## src/rtl/tech_pll_mc.sv

```systemverilog
// Behavioural multi-channel PLL: lock sequence, then NCH divided clocks.
// Divider reconfiguration while locked forces a clean relock.
module tech_pll_mc #(
  parameter int NCH         = 2,
  parameter int DIV_WIDTH   = 8,
  parameter int LOCK_CYCLES = 16
) (
  input  logic                     clk_i,
  input  logic                     rst_n_i,
  input  logic                     en_i,
  input  logic                     cfg_valid_i,
  output logic                     cfg_ready_o,
  input  logic [NCH*DIV_WIDTH-1:0] cfg_div_i,
  output logic                     lock_o,
  output logic                     lock_lost_o,
  output logic [NCH-1:0]           clk_o
);

  typedef enum logic [1:0] {
    IDLE,
    LOCKING,
    LOCKED
  } state_t;

  localparam int LCW = (LOCK_CYCLES > 1) ? $clog2(LOCK_CYCLES) : 1;
  localparam logic [LCW-1:0] LOCK_LAST = LCW'(LOCK_CYCLES - 1);

  state_t                   state;
  state_t                   next_state;
  logic [LCW-1:0]           lock_cnt;
  logic [NCH*DIV_WIDTH-1:0] div_q;
  logic [DIV_WIDTH-1:0]     ch_cnt [NCH];
  logic                     cfg_fire;
  logic                     run_div;

  assign cfg_ready_o = (state != LOCKING);
  assign cfg_fire    = cfg_valid_i && cfg_ready_o;
  assign run_div     = (state == LOCKED) && (next_state == LOCKED);

  always_ff @(posedge clk_i) begin
    if (!rst_n_i) begin
      state <= IDLE;
    end else begin
      state <= next_state;
    end
  end

  // Disable outranks every other transition, including a pending transfer.
  always_comb begin
    next_state = state;
    if (!en_i) begin
      next_state = IDLE;
    end else begin
      case (state)
        IDLE:    next_state = LOCKING;
        LOCKING: if (lock_cnt == LOCK_LAST) next_state = LOCKED;
        LOCKED:  if (cfg_fire) next_state = LOCKING;
        default: next_state = IDLE;
      endcase
    end
  end

  always_ff @(posedge clk_i) begin
    if (!rst_n_i) begin
      lock_cnt    <= '0;
      div_q       <= '0;
      lock_o      <= 1'b0;
      lock_lost_o <= 1'b0;
      clk_o       <= '0;
      for (int n = 0; n < NCH; n++) begin
        ch_cnt[n] <= '0;
      end
    end else begin
      if ((state == LOCKING) && (next_state == LOCKING)) begin
        lock_cnt <= lock_cnt + 1'b1;
      end else begin
        lock_cnt <= '0;
      end

      if (cfg_fire) begin
        div_q <= cfg_div_i;
      end

      lock_o      <= (next_state == LOCKED);
      lock_lost_o <= (state == LOCKED) && (next_state != LOCKED);

      // Leaving LOCKED clears counters so a relock starts with a full period.
      for (int n = 0; n < NCH; n++) begin
        if (run_div) begin
          if (ch_cnt[n] == div_q[n*DIV_WIDTH +: DIV_WIDTH]) begin
            ch_cnt[n] <= '0;
            clk_o[n]  <= ~clk_o[n];
          end else begin
            ch_cnt[n] <= ch_cnt[n] + 1'b1;
          end
        end else begin
          ch_cnt[n] <= '0;
          clk_o[n]  <= 1'b0;
        end
      end
    end
  end

endmodule
```

## config.mk

```make
export PLATFORM = ihp-sg13g2
export DESIGN_NAME = tech_pll_mc
export DESIGN_NICKNAME = d
export VERILOG_FILES = /design/src/rtl/tech_pll_mc.sv
export SDC_FILE = /design/constraint.sdc
export NUM_CORES = 1
export LEC_CHECK = 0
export ABC_AREA = 1
export BUFFER_PORTS_ARGS = -buffer_cell sg13g2_buf_2
export CAP_MARGIN = 40
export CORE_MARGIN = 20
export CORE_UTILIZATION = 57
export DETAILED_ROUTE_END_ITERATION = 8
export HOLD_SLACK_MARGIN = 0.06
export PLACE_DENSITY_LB_ADDON = 0.2
export SETUP_SLACK_MARGIN = 0.05
export SYNTH_ARGS = -nofsm -noshare
export SYNTH_HDL_FRONTEND = slang
export SYNTH_SLANG_ARGS = --single-unit
```

## constraint.sdc

```tcl
create_clock -name clk_i -period 1.3 [get_ports clk_i]
set_clock_uncertainty 0.15 [all_clocks]
set_input_delay 0.26 -clock clk_i [delete_from_list [all_inputs] [get_ports clk_i]]
set_output_delay 0.26 -clock clk_i [all_outputs]
set_load 0.1 [all_outputs]
```

==> key figures, run 1 <==
Routing
  – Wl on Metal2: 3.23 mm
  – Post-route DRC violation count: 0
  – Remaining number of nets flagged by the antenna check after routing: 0
  – Sum of Metal4 wire segment lengths after detailed routing: 35 µm
  – Average wire per cell in the routed design: 18.2 µm
  – Detailed-route via count: 1461
  – Top layer reached by signal wires: Metal4
  – Total Routed Length: 5.66 mm
  – DRC violation total after the first TritonRoute iteration: 43
  – Metal3 wire length: 2.40 mm
  – Router iterations before antenna repair: 4
  – Via-per-instance ratio: 4.68

Clocking
  – Clock tree from TritonCTS: done
  – CTS H-Tree Depth: 3
  – Clock root cell: sg13g2_buf_4
  – Sink Count: 41
  – Total clock buffers created by CTS: 9
  – Source-to-sink clock delay at the later pin of the worst-skew pair: 0.22 ns
  – Worst-path clk slew: 0.04 ns
  – Buffer depth of the longest clock path: 2

Critical path
  – Crit path cell chain: inv_4, nor2_2, nand3_1, a21oi_2, nand3_1, buf_8, nor2_2
  – Crit path max-delay cell type: sg13g2_dfrbpq_2
  – Critical path capture point type: flip-flop
  – Critical setup path kind: reg2reg
  – Crit Path Max Fanout: 8
  – Delay of the slowest cell on the worst path: 0.20 ns
  – Data arrival at the endpoint of the critical path: 1.16 ns
  – Launching element type of the critical path: flip-flop
  – Required time at the endpoint of the critical path: 1.25 ns

Timing
  – Final-report max-slew violation count: 0
  – Unrepaired setup endpoints after global routing: true
  – Time the worst path needs with I/O delays and setup: 1.21 ns
  – Post-route clock period utilization: 92.9%
  – F_max: 828 MHz
  – Worst rel slew slack: 91.3%
  – Sum of negative setup slack: 0 ns
  – Final Hold Viols: 0
  – Pins over their fanout limit: 0
  – PnR worst setup slack: 0.0919 ns
  – Actual slew at the worst max-slew pin: 0.218 ns
  – Setup violations, final: 0

Pwr
  – Reported leakage power: 113 nW
  – Sum of internal, switching and leakage power: 2.47 mW
  – Worst voltage drop across the vdd grid: 0.00585 V
  – Power per standard cell area: 551 nW/µm²

Floorplanning
  – Standard-cell rows: 20
  – Initial cell density of the core: 60.6%
  – Die boundary width: 120 µm
  – Core area: 5990 µm²
  – Floorplan die height: 120 µm
  – Tap cell instance count: 0
  – I/O Pins: 25
  – Die Area: 14400 µm²

Logic synthesis
  – Total of flip-flops plus latches after synthesis: 41
  – Cell accounting for the most synthesized area: sg13g2_dfrbpq_1
  – Top cells by area, synth: sg13g2_dfrbpq_1 (55%), sg13g2_xnor2_1 (8.8%), sg13g2_a21oi_1 (5.0%)
  – Proportion of synthesized chip area in sequential cells: 55.3%
  – Average cell area after synthesis: 16.7 µm²
  – Cell area after synthesis: 3630 µm²
  – Number of instances in the synthesized netlist: 217
  – Distinct cell type count of the synthesized netlist: 25
  – Synth warnings: 1
  – Share of the synthesized area in the top cell type: 55.3%

Placed design
  – Half-perimeter wire length after detailed placement: 4.29 mm
  – Placed instance area: 4170 µm²
  – Setup WS pre-CTS: 0.0829 ns
  – IO buf count: 24
  – Global placement routability congestion: 0.510
  – Inst Count DP: 285

Global routing
  – Vias in the first global route: 1575
  – Largest net degree at the start of global routing: 9
  – First-pass GRT wire length: 9.09 mm
  – Antenna violations before repair: 0
  – GRT Residual Overflow: 0
  – Global-route usage over all layers: 5.85%

Finish
  – Area overhead of the layout relative to synthesis: 23.3%
  – Post-route standard cell area excluding fillers: 4480 µm²
  – Count of fill cells added during filler insertion: 286
  – Nets@finish: 327
  – Number of inserted diodes: 0
  – Post-route non-filler standard cell count: 312
  – Fraction of final layout cells sized beyond drive strength 1: 18.6%

Hold path
  – HP Class: in2reg

Flow run
  – Number of maximum-capacitance constraint violations: 0

Outcome
  – Outcome: finished, final reports clean
## report_power, final
group	internal (mW)	switching (mW)
combinational	0.0638	0.0851
sequential	1.75	0.0156
clock	0.270	0.287
## Yosys cell counts
cell,number
sg13g2_dfrbpq_1,41
sg13g2_inv_1,25
sg13g2_nand2_1,22
sg13g2_xnor2_1,22
sg13g2_a21oi_1,20
sg13g2_nor2_1,18
sg13g2_o21ai_1,18
sg13g2_nand3_1,10
sg13g2_nor2_2,10
sg13g2_nand2b_1,8
sg13g2_buf_2,3
sg13g2_buf_1,2
sg13g2_buf_4,2
sg13g2_nand4_1,2
sg13g2_nor3_1,2
sg13g2_nor3_2,2
sg13g2_xor2_1,2
sg13g2_a21oi_2,1
sg13g2_and3_1,1
sg13g2_inv_2,1
sg13g2_nand2_2,1
sg13g2_nand3b_1,1
sg13g2_nor2b_1,1
sg13g2_nor2b_2,1
sg13g2_tiehi,1
## cell type report
type | count | area (µm²) | share of cell area [%]
clock buffers | 9 | 131 | 2.92
clock inverters | 7 | 38.1 | 0.851
inverters | 26 | 152 | 3.40
multi-input cells | 142 | 1400 | 31.3
flip-flops and latches | 41 | 2020 | 45.0
tie cells | 41 | 298 | 6.65
repair buffers | 46 | 443 | 9.89
## layer usage
layer   vias to the layer above  track usage (%)
Metal2                      588             14.7
Metal5                        -                0
Metal3                       10             9.38
Metal4                        0                0
Metal1                      863                -
## critical path, delay by kind of cell, from the launching register on
kind                   cells  cell delay (ns)
DFF                        1             0.20
and+or+nand+nor            4             0.44
buffers and inverters      2             0.15
AOI/OAI and AO/OA          1             0.14
## stage by stage
step	util, %	hold WS (ns)
final	74.8	0.0896
after global routing	74.8	0.0729
after CTS	72.9	0.0742
after global placement	69.6	0.117
after detailed placement	69.6	0.122
after floorplan	-	0.107
## registers in the layout, summed over array words and instances, names as in the netlist
register / flops
ch_cnt: 16
div_q: 16
lock_cnt: 4
clk_o: 2
state: 2
lock_lost_o: 1
## repair_timing
item / CTS / global route
endpoints found under the setup margin: 0 / 22
gates resized for setup: 0 / 10
endpoints found under the hold margin: 2 / 0
setup buffers: 0 / 9
hold buffers: 2 / 0
## cells in the final DEF (no fill, tap or decap), types with 4 or more instances in the layout
| cell type | Yosys | layout |
|---|---|---|
| sg13g2_dfrbpq_1 | 41 | 37 |
| sg13g2_nand3_1 | 10 | 10 |
| sg13g2_nor2_1 | 18 | 18 |
| sg13g2_buf_2 | 3 | 24 |
| sg13g2_tiehi | 1 | 41 |
| sg13g2_o21ai_1 | 18 | 18 |
| sg13g2_inv_1 | 25 | 31 |
| sg13g2_buf_1 | 2 | 16 |
| sg13g2_xnor2_1 | 22 | 22 |
| sg13g2_dfrbpq_2 | 0 | 4 |
| sg13g2_a21oi_1 | 20 | 20 |
| sg13g2_nand2_1 | 22 | 22 |
| sg13g2_buf_4 | 2 | 11 |
| sg13g2_nor2_2 | 10 | 10 |
| sg13g2_nand2b_1 | 8 | 8 |
## cells by family after synthesis
family	share of synthesized area [%]
flip-flops	55.3
buffers and inverters	5.90
XOR/XNOR	9.60
AND/OR/NAND/NOR	19.1
AO/OA/AOI/OAI	9.90
other	0.200
## path summary, 6_finish.rpt
check	start	endpoint	slack, ns	depth (start not counted)
max reg2reg	state[0]	ch_cnt[1][0]	0.09	7
min	cfg_div_i[12]	div_q[12]	0.09	3
max	state[0]	ch_cnt[1][0]	0.09	7
min reg2reg	lock_cnt[0]	lock_cnt[0]	0.12	1
No activity file was read; power rests on OpenSTA's default activity.
==> inputs of run 2 (changes only) <==
Settings changed: RECOVER_POWER set to 50.
==> run 2 against run 1 <==
  * Die area unchanged
  * Clock power about the same
  * Critical path depth is the same
  * Fmax barely moved
  * Worst hold slack about the same
  * Sequential share of layout area barely moved
  * Sequential power hardly changed
  * Register-to-register slack about the same
  * First-iteration DRC count increased by 2.3%
  * Via count fell by 0.41%
==> key figures, run 2 (same netlist as run 1, synthesis figures left out) <==
Placed design
  – Half-perimeter wire length after detailed placement: 4.29 mm (unchanged)
  – Global placement routability congestion: 0.510 (unchanged)
  – Setup WS pre-CTS: 0.0829 ns (unchanged)
  – Inst Count DP: 285 (unchanged)
  – IO buf count: 24 (unchanged)

Floorplanning
  – Tap cell instance count: 0 (unchanged)
  – Standard-cell rows: 20 (unchanged)
  – Core area: 5990 µm² (unchanged)
  – Floorplan die height: 120 µm (unchanged)
  – I/O Pins: 25 (unchanged)
  – Initial cell density of the core: 60.6% (unchanged)
  – Die boundary width: 120 µm (unchanged)
  – Die Area: 14400 µm² (unchanged)

Clocking
  – Source-to-sink clock delay at the later pin of the worst-skew pair: 0.22 ns (about the same)
  – Worst-path clk slew: 0.04 ns (about the same)
  – Clock tree from TritonCTS: done
  – Clock root cell: sg13g2_buf_4
  – Total clock buffers created by CTS: 9 (unchanged)
  – CTS H-Tree Depth: 3 (unchanged)
  – Buffer depth of the longest clock path: 2 (unchanged)
  – Sink Count: 41 (unchanged)

Timing
  – Unrepaired setup endpoints after global routing: true
  – Setup violations, final: 0 (unchanged)
  – Final-report max-slew violation count: 0 (unchanged)
  – Final Hold Viols: 0 (unchanged)
  – PnR worst setup slack: 0.0914 ns (-0.000536 ns)
  – Pins over their fanout limit: 0 (unchanged)
  – Time the worst path needs with I/O delays and setup: 1.21 ns (+0.000536 ns)
  – Worst rel slew slack: 83.3% (-8.0 points)
  – Sum of negative setup slack: 0 ns (unchanged)
  – F_max: 827 MHz (about the same)
  – Post-route clock period utilization: 93.0% (about the same)
  – Actual slew at the worst max-slew pin: 0.418 ns (+0.200 ns)

Routing
  – Total Routed Length: 5.65 mm (-0.18%)
  – Detailed-route via count: 1455 (-0.41%)
  – Average wire per cell in the routed design: 18.1 µm (-0.18%)
  – Post-route DRC violation count: 0 (unchanged)
  – Via-per-instance ratio: 4.66 (-0.41%)
  – Router iterations before antenna repair: 4 (unchanged)
  – DRC violation total after the first TritonRoute iteration: 44 (+2.3%)
  – Remaining number of nets flagged by the antenna check after routing: 0 (unchanged)

Finish
  – Nets@finish: 327 (unchanged)
  – Highest-count cells in the layout ignoring fill and taps: sg13g2_tiehi (41), sg13g2_dfrbpq_1 (37), sg13g2_inv_1 (31)
  – Most frequent standard cell in the layout excluding fill and tap cells: sg13g2_tiehi
  – Number of inserted diodes: 0 (unchanged)
  – Fraction of final layout cells sized beyond drive strength 1: 17.9% (-0.64 points)
  – Area overhead of the layout relative to synthesis: 23.2% (about the same)
  – Post-route non-filler standard cell count: 312 (unchanged)
  – Largest registers in the final layout: ch_cnt (16), div_q (16), lock_cnt (4)

Global routing
  – Vias in the first global route: 1575 (unchanged)
  – Antenna violations before repair: 0 (unchanged)
  – Largest net degree at the start of global routing: 9 (unchanged)
  – First-pass GRT wire length: 9.09 mm (unchanged)
  – Global-route usage over all layers: 5.85% (unchanged)
  – GRT Residual Overflow: 0 (unchanged)

Pwr
  – Reported leakage power: 112 nW (-0.14%)
  – Worst voltage drop across the vdd grid: 0.00585 V (about the same)
  – Power per standard cell area: 552 nW/µm² (about the same)

Hold path
  – HP Class: in2reg

Outcome
  – Outcome: finished, final reports clean

Critical path
  – Crit Path Max Fanout: 8 (unchanged)
  – Data arrival at the endpoint of the critical path: 1.16 ns (about the same)
  – Required time at the endpoint of the critical path: 1.25 ns (about the same)
  – Critical setup path kind: reg2reg
  – Critical path capture point type: flip-flop
  – Launching element type of the critical path: flip-flop

Flow run
  – Number of maximum-capacitance constraint violations: 0 (unchanged)
## run 2: worst max-delay path, cell delays in order, from the launching register on
cell	delay, ns
sg13g2_dfrbpq_2	0.20
sg13g2_inv_4	0.03
sg13g2_nor2_2	0.10
sg13g2_nand3_1	0.15
sg13g2_a21oi_2	0.14
sg13g2_nand3_1	0.14
sg13g2_buf_8	0.12
sg13g2_nor2_2	0.05
## run 2: power breakdown
part	switching [mW]	internal [mW]
registers	0.0156	1.75
clock network	0.287	0.270
logic	0.0851	0.0635
total	0.387	2.08
## run 2: metal layers
layer   global-route usage [%]  wire, µm
Metal2                    14.7      3220
Metal3                    9.38      2390
Metal5                       0         0
Metal4                       0        42
## run 2: repair_timing
| item | CTS | global route |
|---|---|---|
| hold buffers | 2 | 0 |
| resized for setup | 0 | 10 |
| setup buffers | 0 | 9 |
| endpoints found under the setup margin | 0 | 22 |
| endpoints found under the hold margin | 2 | 0 |
## run 2: area by class of cell
class	instances	area, µm²
Multi-Input combinational cell	142	1400
Clock inverter	7	38.1
Fill cell	287	1510
Sequential cell	41	2020
Timing Repair Buffer	46	439
Inverter	26	152
Tie cell	41	298
Clock buffer	9	131
## run 2: final timing paths
check / start / endpoint / slack [ns] / depth (start not counted)
worst max-delay path: state[0] / ch_cnt[1][0] / 0.09 / 7
worst min-delay path: cfg_div_i[12] / div_q[12] / 0.09 / 3
worst max register to register: state[0] / ch_cnt[1][0] / 0.09 / 7
worst min register to register: lock_cnt[0] / lock_cnt[0] / 0.12 / 1
## run 2: through the flow
stage | power (mW) | hold WS [ns] | instance area (µm²) | util (%)
finish | 2.47 | 0.0896 | 4470 | 74.7
global route | 2.56 | 0.0729 | 4470 | 74.7
CTS | 2.48 | 0.0742 | 4370 | 72.9
detailed placement | 1.92 | 0.122 | 4170 | 69.6
global placement | 1.91 | 0.117 | 4170 | 69.6
floorplan | 1.87 | 0.107 | 3930 | -
==> inputs of run 3 (changes only) <==
==> constraint.sdc (replaced) <==
create_clock -name clk_i -period 1.3 [get_ports clk_i]
set_clock_uncertainty 0.15 [all_clocks]
set_input_delay 0.39 -clock clk_i [delete_from_list [all_inputs] [get_ports clk_i]]
set_output_delay 0.39 -clock clk_i [all_outputs]
set_load 0.1 [all_outputs]
==> run 3 against run 2 <==
  * Sequential power about the same
  * Critical path depth increased by 3
  * Wire length increased by 0.97%
  * Count of clock-buffer cells in the layout unchanged
  * Via count increased by 4.5%
  * Register-to-register slack got worse by 0.04 ns
  * Power increased by 0.39%
  * Worst setup slack got worse by 0.042 ns
  * Fmax decreased by 3.4%
  * Core utilization increased by 0.55 points
  * Flip-flop and latch count unchanged
  * Largest cell class unchanged
  * Largest power group unchanged
  * Highest routed layer unchanged
==> key figures, run 3 (same netlist as run 1, synthesis figures left out) <==
Routing
  – Remaining number of nets flagged by the antenna check after routing: 0 (unchanged)
  – Router iterations before antenna repair: 4 (unchanged)
  – Detailed-route via count: 1521 (+4.5%)
  – Post-route DRC violation count: 0 (unchanged)
  – Total Routed Length: 5.71 mm (+0.97%)
  – DRC violation total after the first TritonRoute iteration: 64 (+45%)
  – Average wire per cell in the routed design: 18.3 µm (+0.97%)
  – Via-per-instance ratio: 4.88 (+4.5%)

Finish
  – Nets@finish: 327 (unchanged)
  – Post-route standard cell area excluding fillers: 4510 µm² (+0.73%)
  – Largest registers in the final layout: ch_cnt (16), div_q (16), lock_cnt (4)
  – Number of inserted diodes: 0 (unchanged)
  – Fraction of final layout cells sized beyond drive strength 1: 20.8% (+2.9 points)
  – Highest-count cells in the layout ignoring fill and taps: sg13g2_tiehi (41), sg13g2_dfrbpq_1 (38), sg13g2_inv_1 (31)
  – Final core occ: 75.3% (+0.55 points)
  – Area overhead of the layout relative to synthesis: 24.1%
  – Most frequent standard cell in the layout excluding fill and tap cells: sg13g2_tiehi

Timing
  – Final Hold Viols: 0 (unchanged)
  – F_max: 800 MHz (-3.4%)
  – Pins over their fanout limit: 0 (unchanged)
  – Actual slew at the worst max-slew pin: 0.222 ns (-0.196 ns)
  – Unrepaired setup endpoints after global routing: true
  – Post-route clock period utilization: 96.2% (+3.2 points)
  – Final-report max-slew violation count: 0 (unchanged)
  – Sum of negative setup slack: 0 ns (unchanged)
  – Setup violations, final: 0 (unchanged)
  – Time the worst path needs with I/O delays and setup: 1.25 ns (+0.0420 ns)
  – Worst rel slew slack: 91.1% (+7.8 points)

Global routing
  – Global-route usage over all layers: 5.74% (-0.11 points)
  – First-pass GRT wire length: 8.98 mm (-1.2%)
  – Antenna violations before repair: 0 (unchanged)
  – Largest net degree at the start of global routing: 9 (unchanged)
  – Vias in the first global route: 1535 (-2.5%)
  – GRT Residual Overflow: 0 (unchanged)

Floorplanning
  – Standard-cell rows: 20 (unchanged)
  – Initial cell density of the core: 60.6% (unchanged)
  – Die boundary width: 120 µm (unchanged)
  – Core area: 5990 µm² (unchanged)
  – Floorplan die height: 120 µm (unchanged)
  – Tap cell instance count: 0 (unchanged)
  – I/O Pins: 25 (unchanged)
  – Die Area: 14400 µm² (unchanged)

Critical path
  – Launching element type of the critical path: flip-flop
  – Critical path capture point type: flip-flop
  – Critical setup path kind: reg2reg
  – Critical path launch point: state[0]
  – Required time at the endpoint of the critical path: 1.23 ns (-0.02 ns)
  – Worst reg2reg startpoint: state[0]
  – Most used cell along the critical path: sg13g2_buf_1
  – Data arrival at the endpoint of the critical path: 1.18 ns (+0.02 ns)
  – Crit path cell chain: inv_4, nor2_2, buf_1, buf_1, buf_1, buf_1, buf_1, buf_1, nand2b_2, nor3_1
  – Crit Path Max Fanout: 4 (-4)
  – Delay of the slowest cell on the worst path: 0.21 ns (about the same)
  – Crit path max-delay cell type: sg13g2_dfrbpq_2

Placed design
  – IO buf count: 24 (unchanged)
  – Global placement routability congestion: 0.512 (+0.33%)
  – Placed instance area: 4170 µm² (+0.13%)
  – Half-perimeter wire length after detailed placement: 4.31 mm (+0.48%)

Clocking
  – Worst-path clk slew: 0.05 ns (about the same)
  – CTS H-Tree Depth: 3 (unchanged)
  – Sink Count: 41 (unchanged)
  – Buffer depth of the longest clock path: 2 (unchanged)
  – Clock root cell: sg13g2_buf_4
  – Clock tree from TritonCTS: done
  – Number of buffers added to fix hold violations after cts: 0 (-2)
  – Source-to-sink clock delay at the later pin of the worst-skew pair: 0.22 ns (about the same)
  – Total clock buffers created by CTS: 9 (unchanged)

Hold path
  – Worst min-delay path startpoint: lock_cnt[0]
  – HP Class: reg2reg

Pwr
  – Share of power burned in combinational logic: 6.4% (+0.4 points)
  – Reported leakage power: 113 nW (+0.31%)
  – Relative contribution of the clock network to total power: 22.5% (about the same)
  – Net Sw Power: 393 µW (+1.4%)
  – Part of the total power dissipated in sequential elements: 71.1% (-0.3 points)
  – Total internal power: 2.09 mW (+0.20%)
  – Power per standard cell area: 550 nW/µm² (-0.34%)
  – Proportion of total power due to net switching: 15.9% (+0.15 points)
  – Worst voltage drop across the vdd grid: 0.00351 V (-40%)

Flow run
  – Number of maximum-capacitance constraint violations: 0 (unchanged)

Outcome
  – Outcome: finished, final reports clean
-- run 3: cell types whose count changed in the layout (fill, tap and decap cells not counted), sizes merged --
| cell | change |
|---|---|
| dlygate4sd3 | -2 |
| buf | +2 |
-- run 3: area by class of cell --
class / instances / area [µm²]
sequential: 41 / 2010
fill: 278 / 1480
multi-input combinational: 142 / 1420
timing repair buffer: 46 / 454
tie: 41 / 298
inverter: 26 / 152
clock buffer: 9 / 131
clock inverter: 7 / 38.1
-- run 3: stage by stage --
stage | power, mW | hold WS [ns] | setup WS (ns) | std cells
floorplan | 1.87 | 0.107 | 0.0660 | 257
global placement | 1.91 | 0.119 | 0.0456 | 285
detailed placement | 1.92 | 0.124 | -0.0134 | 285
CTS | 2.48 | 0.138 | 0.0508 | 309
global route | 2.56 | 0.153 | -0.0179 | 312
finish | 2.48 | 0.133 | 0.0494 | 312
-- run 3: worst max-delay path, delay by kind of cell, from the launching register on --
family | cells | cell delay, ns
flip-flops | 1 | 0.21
AND/OR/NAND/NOR | 3 | 0.29
buffers and inverters | 7 | 0.46
-- run 3: final timing paths --
kind,cells after the start,end,slack [ns]
setup / recovery,10,lock_cnt[2],0.05
hold / removal,1,lock_cnt[0],0.13
setup reg to reg,10,lock_cnt[2],0.05
hold reg to reg,1,lock_cnt[0],0.13
-- run 3: per-layer routing --
metal | up-vias | global-route usage [%] | wire length (µm)
Metal5 | - | 0 | 0
Metal4 | 0 | 0 | 168
Metal3 | 33 | 8.72 | 2430
Metal2 | 622 | 15.1 | 3110
Metal1 | 866 | - | -
-- run 3: repair_timing --
| action | 4_1_cts | 5_1_grt |
|---|---|---|
| pin swaps | 1 | 4 |
| gates resized for setup | 3 | 14 |
| setup buffers | 8 | 3 |
| endpoints found under the setup margin | 1 | 32 |
| gates cloned | 0 | 0 |
-- run 3: power by group through the flow --
stage,clock network [mW],logic [mW],registers (mW)
after global routing,0.617,0.178,1.76
final,0.557,0.158,1.76
after detailed placement,0,0.137,1.78
after global placement,0,0.132,1.78
after CTS,0.569,0.150,1.76
after floorplan,0,0.0939,1.78
